<file path="src/rtl/multicycle_pkg.sv">
// Shared encodings for the multicycle CPU control unit and datapath.
package multicycle_pkg;

  typedef enum logic [3:0] {
    FETCH  = 4'd0,
    DECODE = 4'd1,
    MEMADR = 4'd2,
    MEMRD  = 4'd3,
    MEMWB  = 4'd4,
    MEMWR  = 4'd5,
    EXEC   = 4'd6,
    ALUWB  = 4'd7,
    BRANCH = 4'd8,
    JUMP   = 4'd9,
    ADDIEX = 4'd10,
    ADDIWB = 4'd11,
    TRAP   = 4'd12
  } state_t;

  localparam logic [5:0] OP_RTYPE = 6'b000000;
  localparam logic [5:0] OP_LW    = 6'b100011;
  localparam logic [5:0] OP_SW    = 6'b101011;
  localparam logic [5:0] OP_BEQ   = 6'b000100;
  localparam logic [5:0] OP_J     = 6'b000010;
  localparam logic [5:0] OP_ADDI  = 6'b001000;

  localparam logic [5:0] FN_ADD = 6'b100000;
  localparam logic [5:0] FN_SUB = 6'b100010;
  localparam logic [5:0] FN_AND = 6'b100100;
  localparam logic [5:0] FN_OR  = 6'b100101;
  localparam logic [5:0] FN_SLT = 6'b101010;
  localparam logic [5:0] FN_NOR = 6'b100111;

  localparam logic [3:0] ALU_ADD = 4'b0000;
  localparam logic [3:0] ALU_SUB = 4'b0001;
  localparam logic [3:0] ALU_AND = 4'b0010;
  localparam logic [3:0] ALU_OR  = 4'b0011;
  localparam logic [3:0] ALU_SLT = 4'b0100;
  localparam logic [3:0] ALU_NOR = 4'b0101;

  localparam logic [1:0] SRCB_REGB   = 2'b00;
  localparam logic [1:0] SRCB_FOUR   = 2'b01;
  localparam logic [1:0] SRCB_IMM    = 2'b10;
  localparam logic [1:0] SRCB_IMMSH2 = 2'b11;

  localparam logic [1:0] PCSRC_ALU    = 2'b00;
  localparam logic [1:0] PCSRC_ALUOUT = 2'b01;
  localparam logic [1:0] PCSRC_JUMP   = 2'b10;

endpackage

</file>
<file path="src/rtl/alu_funct_decode.sv">
// R-type funct to ALU operation decode, with a legality flag.
module alu_funct_decode
  import multicycle_pkg::*;
#(
  parameter int FUNCT_WIDTH = 6
) (
  input  logic [FUNCT_WIDTH-1:0] funct,
  output logic [3:0]             alu_op,
  output logic                   legal
);

  // Map each supported funct to its ALU code; anything else is illegal.
  always_comb begin
    alu_op = ALU_ADD;
    legal  = 1'b1;
    case (funct)
      FN_ADD:  alu_op = ALU_ADD;
      FN_SUB:  alu_op = ALU_SUB;
      FN_AND:  alu_op = ALU_AND;
      FN_OR:   alu_op = ALU_OR;
      FN_SLT:  alu_op = ALU_SLT;
      FN_NOR:  alu_op = ALU_NOR;
      default: legal  = 1'b0;
    endcase
  end

endmodule

</file>
<file path="src/rtl/multicycle_control.sv">
// Moore control FSM for the multicycle CPU datapath.
module multicycle_control
  import multicycle_pkg::*;
#(
  parameter int CNT_WIDTH    = 32,
  parameter int OPCODE_WIDTH = 6
) (
  input  logic                    clk,
  input  logic                    reset,
  input  logic [OPCODE_WIDTH-1:0] opcode,
  input  logic [OPCODE_WIDTH-1:0] funct,
  output logic                    PCWrite,
  output logic                    PCWriteCond,
  output logic                    IorD,
  output logic                    MemRead,
  output logic                    MemWrite,
  output logic                    IRWrite,
  output logic                    MemtoReg,
  output logic [1:0]              PCSource,
  output logic [3:0]              ALUOp,
  output logic [1:0]              ALUSrcB,
  output logic                    ALUSrcA,
  output logic                    RegWrite,
  output logic                    RegDst,
  output logic [3:0]              state,
  output logic                    trap,
  output logic [CNT_WIDTH-1:0]    retired
);

  state_t                state_q;
  state_t                state_d;
  logic                  is_lw_q;
  logic                  retire;
  logic [CNT_WIDTH-1:0]  retired_q;
  logic [3:0]            fn_alu_op;
  logic                  fn_legal;

  alu_funct_decode #(.FUNCT_WIDTH(OPCODE_WIDTH)) u_fn_dec (
    .funct  (funct),
    .alu_op (fn_alu_op),
    .legal  (fn_legal)
  );

  // Opcode is only looked at in DECODE, so the LW/SW choice made in MEMADR
  // uses a flag captured there rather than the live opcode.
  assign retire = (state_q == MEMWB)  || (state_q == MEMWR) ||
                  (state_q == ALUWB)  || (state_q == BRANCH) ||
                  (state_q == JUMP)   || (state_q == ADDIWB);

  // State register, LW flag and retired-instruction counter.
  always_ff @(posedge clk or negedge reset) begin
    if (!reset) begin
      state_q   <= FETCH;
      is_lw_q   <= 1'b0;
      retired_q <= '0;
    end else begin
      state_q <= state_d;
      if (state_q == DECODE) is_lw_q <= (opcode == OP_LW);
      if (retire) retired_q <= retired_q + CNT_WIDTH'(1);
    end
  end

  // Next-state and Moore outputs; every control forced low while in reset.
  always_comb begin
    state_d     = TRAP;
    PCWrite     = 1'b0;
    PCWriteCond = 1'b0;
    IorD        = 1'b0;
    MemRead     = 1'b0;
    MemWrite    = 1'b0;
    IRWrite     = 1'b0;
    MemtoReg    = 1'b0;
    PCSource    = PCSRC_ALU;
    ALUOp       = ALU_ADD;
    ALUSrcB     = SRCB_REGB;
    ALUSrcA     = 1'b0;
    RegWrite    = 1'b0;
    RegDst      = 1'b0;
    trap        = 1'b0;
    case (state_q)
      FETCH: begin
        MemRead = 1'b1;
        IRWrite = 1'b1;
        PCWrite = 1'b1;
        ALUSrcB = SRCB_FOUR;
        state_d = DECODE;
      end
      DECODE: begin
        ALUSrcB = SRCB_IMMSH2;
        case (opcode)
          OP_LW, OP_SW: state_d = MEMADR;
          OP_RTYPE:     state_d = fn_legal ? EXEC : TRAP;
          OP_BEQ:       state_d = BRANCH;
          OP_J:         state_d = JUMP;
          OP_ADDI:      state_d = ADDIEX;
          default:      state_d = TRAP;
        endcase
      end
      MEMADR: begin
        ALUSrcA = 1'b1;
        ALUSrcB = SRCB_IMM;
        state_d = is_lw_q ? MEMRD : MEMWR;
      end
      MEMRD: begin
        MemRead = 1'b1;
        IorD    = 1'b1;
        state_d = MEMWB;
      end
      MEMWB: begin
        RegWrite = 1'b1;
        MemtoReg = 1'b1;
        state_d  = FETCH;
      end
      MEMWR: begin
        MemWrite = 1'b1;
        IorD     = 1'b1;
        state_d  = FETCH;
      end
      EXEC: begin
        ALUSrcA = 1'b1;
        ALUOp   = fn_alu_op;
        state_d = ALUWB;
      end
      ALUWB: begin
        RegWrite = 1'b1;
        RegDst   = 1'b1;
        state_d  = FETCH;
      end
      BRANCH: begin
        ALUSrcA     = 1'b1;
        ALUOp       = ALU_SUB;
        PCWriteCond = 1'b1;
        PCSource    = PCSRC_ALUOUT;
        state_d     = FETCH;
      end
      JUMP: begin
        PCWrite  = 1'b1;
        PCSource = PCSRC_JUMP;
        state_d  = FETCH;
      end
      ADDIEX: begin
        ALUSrcA = 1'b1;
        ALUSrcB = SRCB_IMM;
        state_d = ADDIWB;
      end
      ADDIWB: begin
        RegWrite = 1'b1;
        state_d  = FETCH;
      end
      TRAP: begin
        trap    = 1'b1;
        state_d = TRAP;
      end
      default: state_d = TRAP;
    endcase
    if (!reset) begin
      PCWrite     = 1'b0;
      PCWriteCond = 1'b0;
      IorD        = 1'b0;
      MemRead     = 1'b0;
      MemWrite    = 1'b0;
      IRWrite     = 1'b0;
      MemtoReg    = 1'b0;
      PCSource    = '0;
      ALUOp       = '0;
      ALUSrcB     = '0;
      ALUSrcA     = 1'b0;
      RegWrite    = 1'b0;
      RegDst      = 1'b0;
      trap        = 1'b0;
    end
  end

  assign state   = state_q;
  assign retired = retired_q;

endmodule

</file>
<file path="config.mk">
export PLATFORM = asap7
export DESIGN_NAME = multicycle_control
export DESIGN_NICKNAME = d
export VERILOG_FILES = /design/src/rtl/multicycle_pkg.sv /design/src/rtl/alu_funct_decode.sv /design/src/rtl/multicycle_control.sv
export SDC_FILE = /design/constraint.sdc
export NUM_CORES = 1
export LEC_CHECK = 0
export ABC_CLOCK_PERIOD_IN_PS = 910
export BUFFER_PORTS_ARGS = -buffer_cell BUFx2_ASAP7_75t_R
export CORE_ASPECT_RATIO = 1.1
export CORE_MARGIN = 1
export CORE_UTILIZATION = 40
export CORNER = TC
export DETAILED_ROUTE_END_ITERATION = 10
export GPL_ROUTABILITY_DRIVEN = 0
export GPL_TIMING_DRIVEN = 1
export PLACE_DENSITY = 0.71
export SETUP_SLACK_MARGIN = 10.0
export SLEW_MARGIN = 10
export SYNTH_ARGS = -nofsm -noshare
export SYNTH_HDL_FRONTEND = slang
export SYNTH_SLANG_ARGS = --single-unit
export TNS_END_PERCENT = 30
</file>
<file path="constraint.sdc">
# times in ps, capacitances in fF
create_clock -name clk -period 910 [get_ports clk]
set_input_delay 182 -clock clk [delete_from_list [all_inputs] [get_ports clk]]
set_output_delay 182 -clock clk [all_outputs]
set_load 2 [all_outputs]
</file>
# ---- Yosys cells after proc, flatten, opt, wreduce, memory -nomap -nowiden
# Cells that the tools add are included.
# W data, S select, Z words.
dict set report totals {
  register_bits 37
  input_bits 14
  output_inout_bits 55
  wordCells 77
}
dict set report classes {
  n_addsub 1
  n_eq_ne 23
  mux 34
  n_reduce_logical 16
}
# cell count
set ops {}
lappend ops {{$eq A6 B6 Y1 const B} 8}
lappend ops {{$add A32 B1 Y32 const B} 1}
lappend ops {{$pmux W4 S7} 1}
lappend ops {{$mux W1} 23}
lappend ops {{$eq A4 B4 Y1 const B} 5}
lappend ops {{$pmux W4 S5} 1}
lappend ops {{$eq A4 B3 Y1 const B} 4}
lappend ops {{$pmux W3 S5} 1}
lappend ops {{$reduce_or A6 Y1} 2}
lappend ops {{$reduce_or A2 Y1} 5}
lappend ops {{$eq A4 B2 Y1 const B} 2}
lappend ops {{$mux W4} 2}
lappend ops {{$pmux W4 S2} 1}
lappend ops {{$eq A6 B2 Y1 const B} 1}
lappend ops {{$eq A6 B3 Y1 const B} 1}
lappend ops {{$eq A6 B4 Y1 const B} 1}
lappend ops {{$logic_not A6 Y1} 1}
lappend ops {{$pmux W2 S3} 1}
lappend ops {{$logic_or A1 B1 Y1} 5}
lappend ops {{$eq A4 B1 Y1 const B} 1}
lappend ops {{$logic_not A4 Y1} 1}
lappend ops {{$mux W2} 2}
lappend ops {{$pmux W2 S2} 1}
lappend ops {{$reduce_or A4 Y1} 1}
lappend ops {{other kinds (2)} 2}

# ---- Depth between registers and ports, before layout
# Gate-level depths: netlist (run 1).
dict set report logic_depth {
  ltp_word 6
  depth_mapped 7
}

# ---- Modules after synthesis
# Synthesis (run 1) repeated with hierarchy kept, for this count alone.
dict set report unflattened {
  cells_unflattened 248
  hier_area_um2 33.986
}
# mod instances cells_each area_each_um2 seq_area_each_um2
set by_module_without_submodules {}
lappend by_module_without_submodules {multicycle_control 1 230 32.528 14.026}
lappend by_module_without_submodules {alu_funct_decode 1 18 1.458 0.000}

# ---- Least setup slack after synthesis (run 1)
# Ideal clock, no wire load.
dict set report synth_path {
  path_type {input to output}
  from {input port reset}
  to {output port ALUOp[1]}
  arrival_ps 309.2
  slack_ps 418.8
  path_stages 4
  n_path_buf 1
  path_cell_list {BUFx2 AND3x1 AND4x1 AND4x1}
}
dict set report synth_via {
  elab_chain_cells 1
}
# item line_no
set synth_rtl {}
lappend synth_rtl {{start: declaration} multicycle_control.sv:9} ;# input logic reset,
lappend synth_rtl {{$mux W4} multicycle_control.sv:156} ;# if (!reset) begin
lappend synth_rtl {{end: declaration} multicycle_control.sv:20} ;# output logic [3:0] ALUOp,
# Every way passes these cells.

# ---- Worst setup path after layout (run 1)
# Same ends and word-level chain as after synthesis.

==> results of run 1 <==
[critical path, delay by kind of cell]
family	cells	cell delay [ps]
simple gates	3	118
buf+inv	2	100
[logic make-up (layout without fill, tap and decap cells)]
group                  count (synthesis)  in the layout  share of synthesized area (%)
buffers and inverters                 56            123                           8.45
AND/OR/NAND/NOR                       94             94                           26.5
AO/OA/AOI/OAI                         25             25                           8.23
flip-flops                            37             37                           41.7
XOR/XNOR                              31             31                           14.9
other                                  2             38                          0.260
[cell type report]
cell class / instances / area share [%]
multi-input combinational: 150 / 39.4
timing repair buffer: 67 / 11.5
tie: 38 / 3.92
sequential: 37 / 33.1
tap: 70 / 4.82
inverter: 48 / 5.06
clock buffer: 8 / 2.17
[path summary, 6_finish.rpt]
path / end / cells after the start
worst max-delay path: ALUOp[1] / 5
min in group asynchronous: retired[16]$_DFFE_PN0P_ / 1
worst min-delay path: retired[28]$_DFFE_PN0P_ / 2
worst min register to register: retired[28]$_DFFE_PN0P_ / 2
worst max register to register: retired[31]$_DFFE_PN0P_ / 5
max in group asynchronous: retired[6]$_DFFE_PN0P_ / 1
[power by group]
group / switching [µW] / internal [µW] / leakage (µW)
combinational: 34.4 / 35.0 / 0.0258
clock: 15.3 / 17.5 / 0.00113
sequential: 13.6 / 42.1 / 0.00551
total: 63.3 / 94.6 / 0.0324
[stage by stage]
step | util, % | total power [µW] | cells
6_report | 51.6 | 158 | 418
5_1_grt | 51.6 | 165 | 418
4_1_cts | 51.6 | 159 | 418
3_5_place_dp | 50.5 | 127 | 410
3_3_place_gp | 50.5 | 126 | 410
2_1_floorplan | - | 109 | 281
[layer usage]
layer  wire, µm  vias up
M2          216     1360
M7            0        -
M5           34        0
M6            0        0
M3          324      149
M1            -      985
M4           62       43
[cell usage in the layout, fill, tap and decap left out, drive strengths merged, types with 7 or more instances in the layout]
cell / synthesis / final
AND2: 9 / 9
AND3: 11 / 11
AO21: 7 / 7
BUF: 8 / 75
DFFASRHQN: 37 / 37
INV: 48 / 48
OR2: 7 / 7
OR3: 20 / 20
OR4: 21 / 21
OR5: 8 / 8
TIEHI: 1 / 37
XNOR2: 30 / 30
[registers in the layout, summed over array words and instances, names as in the netlist]
register  cells
retired      32
is_lw_q       1
state         4
==> results.yml, run 1 <==
status:
  outcome: "finished clean"
timing:
  worstMarginPinSlew_ps: 201
  hold_violations: 0
  fin_skew_ps: 5.36
  period_share_pct: 66.3
  fmax_mhz: 1660
  relSlewSlack_pct: 37.3
  slew_viol_final: 0
  finalCriticalPeriod_ps: 603
  rsz0062_at_grt: "false"
  setup_ws_ps: 307
  holdWs_ps: 70.5
  setup-violations-final: 0
  setup_tns_ps: 0
final_layout:
  antenna_cells: 0
  layout.nets: 361
  fillers: 473
  seq_area_um2: 14.0
  multi_input_area_um2: 16.7
  design_area_um2: 42.4
  drive_above_1_share_pct: 37.4
  areaGrowthSynthToFinish_pct: 25.9
floorplan:
  die_w_um: 10.7
  coreArea_um2: 82.2
  start_util_pct: 41.0
  fp.dieH_um: 11.6
  num_rows: 35
  ios: 69
  die_area_um2: 125
grt:
  grt_max_degree: 47
  grt_first_pass_wirelength_um: 1080
  grt_busiest_layer: "M2"
  grt_pass1_vias: 2387
  grt_util_m2_pct: 13.6
  use_m4_pct: 2.75
  grt-ovfl-total: 0
  grt.total_usage_pct: 6.55
  grt_use_m3_pct: 13.3
worst_setup_path:
  cpPeakStageDelay_ps: 78
  rr_startpoint: "state[2]$_DFF_PN0_"
  crit_fanout: 46
  reg2reg_slack_ps: 548
  crit_slowest_cell: "BUFx2"
  crit_type: "input pin to output port"
  crit_chain: "BUFx2 > AND3x1 > AND4x1 > AND4x1 > BUFx2"
  crit_path_start: "reset"
  worstPathArrival_ps: 421
  setup.worst_path.start_class: "input pin"
  cp.required_ps: 728
  crit_path_end_kind: "output port"
yosys:
  synth_area_leaders: "DFFASRHQNx1, XNOR2x2, INVx1, OR4x1, OR3x1"
  ys_top_cells_by_count: "INVx1, DFFASRHQNx1, XNOR2x2"
  ys_async_sr_fraction_pct: 100
  yosysMostFrequentCell: "INVx1"
  synth_top_area_share_pct: 41.7
  synth_seq_cells: 37
  yosysTopAreaCell: "DFFASRHQNx1"
  syn_inst: 245
  synth_cell_types: 30
  synth.yosys.seq_area_share_pct: 41.7
  syn_area_per_cell_um2: 0.137
  yosysWarnings: 1
  synth_area_um2: 33.7
  ys.flop_type: "DFFASRHQNx1"
drt:
  first_iter_violations: 93
  antenna_left: 0
  via_per_inst: 6.07
  drc: 0
  vias: 2537
  first_pass_iters: 4
  drt_wl_total_um: 638
  avgRoutedWirePerCell_um: 1.53
clocking:
  postCtsResizedCells: 0
  holdBufCountCts: 0
  cts_setup_buffers: 0
  cts_buffers: 5
  htreeDepth: 2
  insertion_delay_ps: 53
  clockRootBuffer: "BUFx2"
  clock-sinks: 37
  cts.path.max_buffers: 2
  cts_tree: "built"
  clkTransAtPathRegs_ps: 34
placed_design:
  pre_cts_ws_ps: 308
  post_dp_cell_area_um2: 41.5
  io_buffers: 67
  dp_hpwl_um: 510
min_path:
  hold_start: "retired[28]$_DFFE_PN0P_"
  hp-class: "register to register"
power:
  irDropWorstVdd_uv: 916
  p_per_area_nw_per_um2: 3730
  p_leak_uw: 0.0324
flow_run:
  max-cap-violations: 0
(Power assumes the default switching activity.)
==> run 2, diff against run 1 <==
- ABC_AREA: not set -> 1
- ABC_CLOCK_PERIOD_IN_PS: 910 -> 580
- PLACE_DENSITY: 0.71 -> 0.7
- clock period: 910 -> 580 ps (I/O delays scaled with it)
==> results.yml, run 2 <==
timing:
  setup_ws_ps: 148
  worstMarginPinSlew_ps: 126
  fin_skew_ps: 4.76
  setup_tns_ps: 0
  setup-violations-final: 0
  slew_viol_final: 0
  finalCriticalPeriod_ps: 432
  hold_violations: 0
  rsz0062_at_grt: "false"
  fmax_mhz: 2320
  relSlewSlack_pct: 60.7
  period_share_pct: 74.5
clocking:
  htreeDepth: 2
  cts_setup_buffers: 0
  cts_tree: "built"
  postCtsResizedCells: 0
  clock-sinks: 37
  cts.path.max_buffers: 2
  holdBufCountCts: 0
  clkTransAtPathRegs_ps: 33
  cts_buffers: 5
  clockRootBuffer: "BUFx2"
  insertion_delay_ps: 52
yosys:
  yosysWarnings: 1
  syn_inst: 296
  ys_top_cells_by_count: "INVx1, NOR2x1, DFFASRHQNx1"
  yosysTopAreaCell: "DFFASRHQNx1"
  synth_seq_cells: 37
  synth.yosys.seq_area_share_pct: 36.9
  ys.flop_type: "DFFASRHQNx1"
  synth_area_leaders: "DFFASRHQNx1, XOR2x2, NOR2x1, INVx1, NAND2x1"
  synth_cell_types: 32
  yosysMostFrequentCell: "INVx1"
  synth_top_area_share_pct: 36.9
  ys_async_sr_fraction_pct: 100
  synth_area_um2: 38.0
  syn_area_per_cell_um2: 0.128
drt:
  drt_wl_total_um: 704
  drc: 0
  via_per_inst: 5.53
  first_pass_iters: 3
  avgRoutedWirePerCell_um: 1.48
  vias: 2632
  first_iter_violations: 51
  antenna_left: 0
flow_run:
  max-cap-violations: 0
grt:
  grt-ovfl-total: 0
  grt_max_degree: 29
  grt_first_pass_wirelength_um: 1180
  grt_pass1_vias: 2543
  grt.total_usage_pct: 6.53
power:
  irDropWorstVdd_uv: 823
  p_per_area_nw_per_um2: 1940
  p_leak_uw: 0.0364
final_layout:
  fillers: 515
  drive_above_1_share_pct: 32.1
  mostFrequentLayoutCells: "BUFx2, INVx1, NOR2x1"
  layout.nets: 416
  final_common_cell: "BUFx2"
  antenna_cells: 0
  largest_reg_flops: 32
  areaGrowthSynthToFinish_pct: 22.7
floorplan:
  fp.dieH_um: 12.2
  num_rows: 37
  die_area_um2: 138
  die_w_um: 11.3
  start_util_pct: 41.2
  coreArea_um2: 92.2
  ios: 69
worst_setup_path:
  worstPathArrival_ps: 316
  cp.required_ps: 464
  crit_type: "input pin to output port"
  crit_fanout: 28
  cpPeakStageDelay_ps: 57
  crit_path_end_kind: "output port"
  setup.worst_path.start_class: "input pin"
  crit_slowest_cell: "AND3x1"
  crit_chain: "BUFx2 > AND3x1 > AND3x1 > OA21x2 > BUFx2"
status:
  outcome: "finished clean"
placed_design:
  pre_cts_ws_ps: 147
  io_buffers: 67
  dp_hpwl_um: 587
min_path:
  hp-class: "register to register"
-- run 2: cell count changes after synthesis, moves of 8 or more --
cell,delta
NAND2x1,+21
AND3x1,+11
XNOR2x2,-28
NOR2x1,+36
XOR2x2,+24
OR5x1,-8
INVx1,+16
OR3x1,-17
OR4x1,-19
-- run 2: worst paths after layout --
path | startpoint | to | slack [ps] | depth (start not counted)
worst max-delay path | reset | RegWrite | 148 | 5
worst min-delay path | retired[29]$_DFFE_PN0P_ | retired[29]$_DFFE_PN0P_ | 61 | 1
worst max register to register | state[3]$_DFF_PN0_ | retired[21]$_DFFE_PN0P_ | 267 | 6
worst min register to register | retired[29]$_DFFE_PN0P_ | retired[29]$_DFFE_PN0P_ | 61 | 1
max in group asynchronous | reset | retired[9]$_DFFE_PN0P_ | 420 | 2
min in group asynchronous | reset | retired[16]$_DFFE_PN0P_ | 79 | 1
-- run 2: logic make-up (layout without fill, tap and decap cells) --
logic type      Yosys count  in the layout  synth area share, %
compound gates           28             28                 7.98
buf+inv                  71            141                 9.55
simple gates            131            131                 33.8
other cells               2             38                0.230
xor+xnor                 27             27                 11.5
flops                    37             37                 36.9
-- run 2: where the power goes --
group / total (µW) / switching, µW / internal, µW
combinational: 9.21 / 6.56 / 2.62
sequential: 41.3 / 0 / 41.3
clock: 39.9 / 23.6 / 16.2
-- run 2: routing by layer --
layer | wire, µm | GRT usage [%] | vias up
M1 | - | - | 1062
M2 | 259 | 14.3 | 1408
M3 | 341 | 12.8 | 134
M4 | 81 | 3.42 | 28
M5 | 21 | 1.54 | 0
M6 | 0 | 0 | 0
M7 | 0 | 0 | -
-- run 2: final cells by class --
type,count,area (µm²),share of cell area [%]
multi-input combinational,186,20.3,43.4
timing repair buffer,68,4.97,10.7
sequential,37,14.0,30.1
tap,74,2.16,4.63
clock buffer,7,0.612,1.31
tie,38,1.66,3.57
inverter,66,2.93,6.29
-- run 2: worst max-delay path: cells and delay by family --
family / cells / cell delay (ps)
simple gates: 2 / 91
compound gates: 1 / 23
buf+inv: 2 / 75
-- run 2: per-stage QoR --
step                      utilization, %  total power, µW  cell area [µm²]  std cells  hold slack, ps
after floorplan                        -             47.8             39.6        332            59.8
after global placement              49.9             51.9             46.0        469            62.0
after detailed placement            49.9             52.0             46.0        469            62.9
after CTS                           50.5             91.4             46.6        476            61.4
after global routing                50.5             93.6             46.6        476            64.0
final                               50.5             90.4             46.6        476            61.0
==> run 3, diff against run 2 <==
- ABC_AREA: 1 -> 0
- ABC_CLOCK_PERIOD_IN_PS: 580 -> 400
- PLACE_DENSITY: 0.7 -> 0.71
- clock period: 580 -> 400 ps (I/O delays scaled with it)
==> results.yml, run 3 (synthesis gave the netlist of run 1 again) <==
status:
  outcome: "finished clean"
drt:
  via_per_inst: 6.05
  avgRoutedWirePerCell_um: 1.61
  vias: 2571
  drt_wl_total_um: 686
  first_pass_iters: 2
  first_iter_violations: 59
  drc: 0
  antenna_left: 0
grt:
  grt.total_usage_pct: 6.85
  grt_pass1_vias: 2513
  grt_first_pass_wirelength_um: 1120
  grt_max_degree: 33
  grt-ovfl-total: 0
worst_setup_path:
  reg2reg_slack_ps: 54
  setup.worst_path.start_class: "register"
  cp.required_ps: 320
  crit_type: "register to output port"
  rr_endpoint: "retired[31]$_DFFE_PN0P_"
  crit_fanout: 10
  rr_startpoint: "state[2]$_DFF_PN0_"
  ff2ff_path_depth: 7
  worstPathArrival_ps: 291
  crit_path_end_kind: "output port"
power:
  p_per_area_nw_per_um2: 8320
  irDropWorstVdd_uv: 2320
  intPower_uw: 207
  p_switching_uw: 149
  combPwrFrac_pct: 49.7
  clock_power_share_pct: 17.0
  swShare_pct: 41.9
  power_frac_seq_pct: 33.2
  p_leak_uw: 0.0330
final_layout:
  final_common_cell: "BUFx2"
  areaGrowthSynthToFinish_pct: 27.1
  seq_area_um2: 14.0
  antenna_cells: 0
  drive_above_1_share_pct: 38.6
  layout.nets: 368
  largest_reg_flops: 32
  multi_input_area_um2: 16.7
  mostFrequentLayoutCells: "BUFx2, INVx1, DFFASRHQNx1, TIEHIx1, XNOR2x2"
  fillers: 475
clocking:
  clkTransAtPathRegs_ps: 36
  insertion_delay_ps: 53
  cts_tree: "built"
  cts.path.max_buffers: 2
  clockRootBuffer: "BUFx2"
  clock-sinks: 37
  htreeDepth: 2
  cts_buffers: 5
  holdBufCountCts: 0
floorplan:
  coreArea_um2: 82.2
  die_w_um: 10.7
  fp.dieH_um: 11.6
  ios: 69
  die_area_um2: 125
  num_rows: 35
  start_util_pct: 41.0
placed_design:
  dp_hpwl_um: 548
  pre_cts_ws_ps: 67.3
  io_buffers: 67
timing:
  setup_tns_ps: 0
  rsz0062_at_grt: "false"
  hold_violations: 0
  finalCriticalPeriod_ps: 371
  setup-violations-final: 0
  period_share_pct: 92.8
  slew_viol_final: 0
  fmax_mhz: 2690
  relSlewSlack_pct: 70.1
  holdWs_ps: 22.6
  worstMarginPinSlew_ps: 95.6
  fin_skew_ps: 5.48
  setup_ws_ps: 28.9
flow_run:
  max-cap-violations: 0
min_path:
  hp-class: "input pin to async pin"
run 3: cell count changes in the layout (fill, tap and decap cells not counted), sizes merged, moves of 16 or more:
| cell | previous run | this run |
|---|---|---|
| INV | 66 | 50 |
| NAND2 | 29 | 6 |
| NOR2 | 45 | 6 |
| OR3 | 3 | 20 |
| OR4 | 1 | 21 |
| XNOR2 | 1 | 30 |
| XOR2 | 26 | 1 |
run 3: area by class of cell:
cell class,count,area share [%]
tap,70,4.77
sequential,37,32.8
tie,38,3.89
timing repair buffer,74,12.8
clock buffer,6,1.26
clock inverter,2,0.375
inverter,48,5.01
multi-input combinational,150,39.1
run 3: power groups by stage:
stage,sequential [µW],combinational [µW],clock [µW]
finish,118,177,60.6
global route,120,185,65.5
CTS,119,178,61.7
detailed placement,125,170,0
global placement,124,168,0
floorplan,116,131,0
run 3: per-stage QoR:
step / total power [µW] / util (%) / instance area, µm² / cells
after floorplan: 247 / - / 35.2 / 281
after global placement: 293 / 50.9 / 41.8 / 414
after detailed placement: 295 / 50.9 / 41.8 / 414
after CTS: 359 / 52.1 / 42.8 / 425
after global routing: 370 / 52.1 / 42.8 / 425
final: 356 / 52.1 / 42.8 / 425
run 3: worst max path at each step:
stage                                 from                 endpoint  slack, ps  depth (start not counted)
floorplan           retired[8]$_DFFE_PN0P_  retired[28]$_DFFE_PN0P_         91                          6
global placement        state[2]$_DFF_PN0_  retired[31]$_DFFE_PN0P_         69                          5
detailed placement      state[2]$_DFF_PN0_  retired[31]$_DFFE_PN0P_         67                          5
CTS                     state[3]$_DFF_PN0_                  ALUSrcA         28                          6
global route            state[3]$_DFF_PN0_                  ALUSrcA         17                          6
finish                  state[3]$_DFF_PN0_                  ALUSrcA         29                          6
run 3: repair_timing:
action | CTS | global route
setup endpoints to repair | 1 | 0
resized for setup | 0 | 0
setup buffers | 3 | 0
hold endpoints to repair | 0 | 0
run 3: layer usage:
layer,wire (µm),global-route usage [%],share of wire (%),vias to the layer above
M1,-,-,-,1000
M2,225,13.4,33,1379
M3,364,14.7,53,147
M4,60,2.75,8.7,45
M5,36,2.53,5.2,0
M6,0,0,0,0
M7,0,0,0,-
run 3: critical path: stages (launching register included):
cell and delay [ps]:
DFFASRHQNx1 72, BUFx3 34, INVx1 37, AND2x2 30, AO21x1 16, AND3x1 25, BUFx2 23
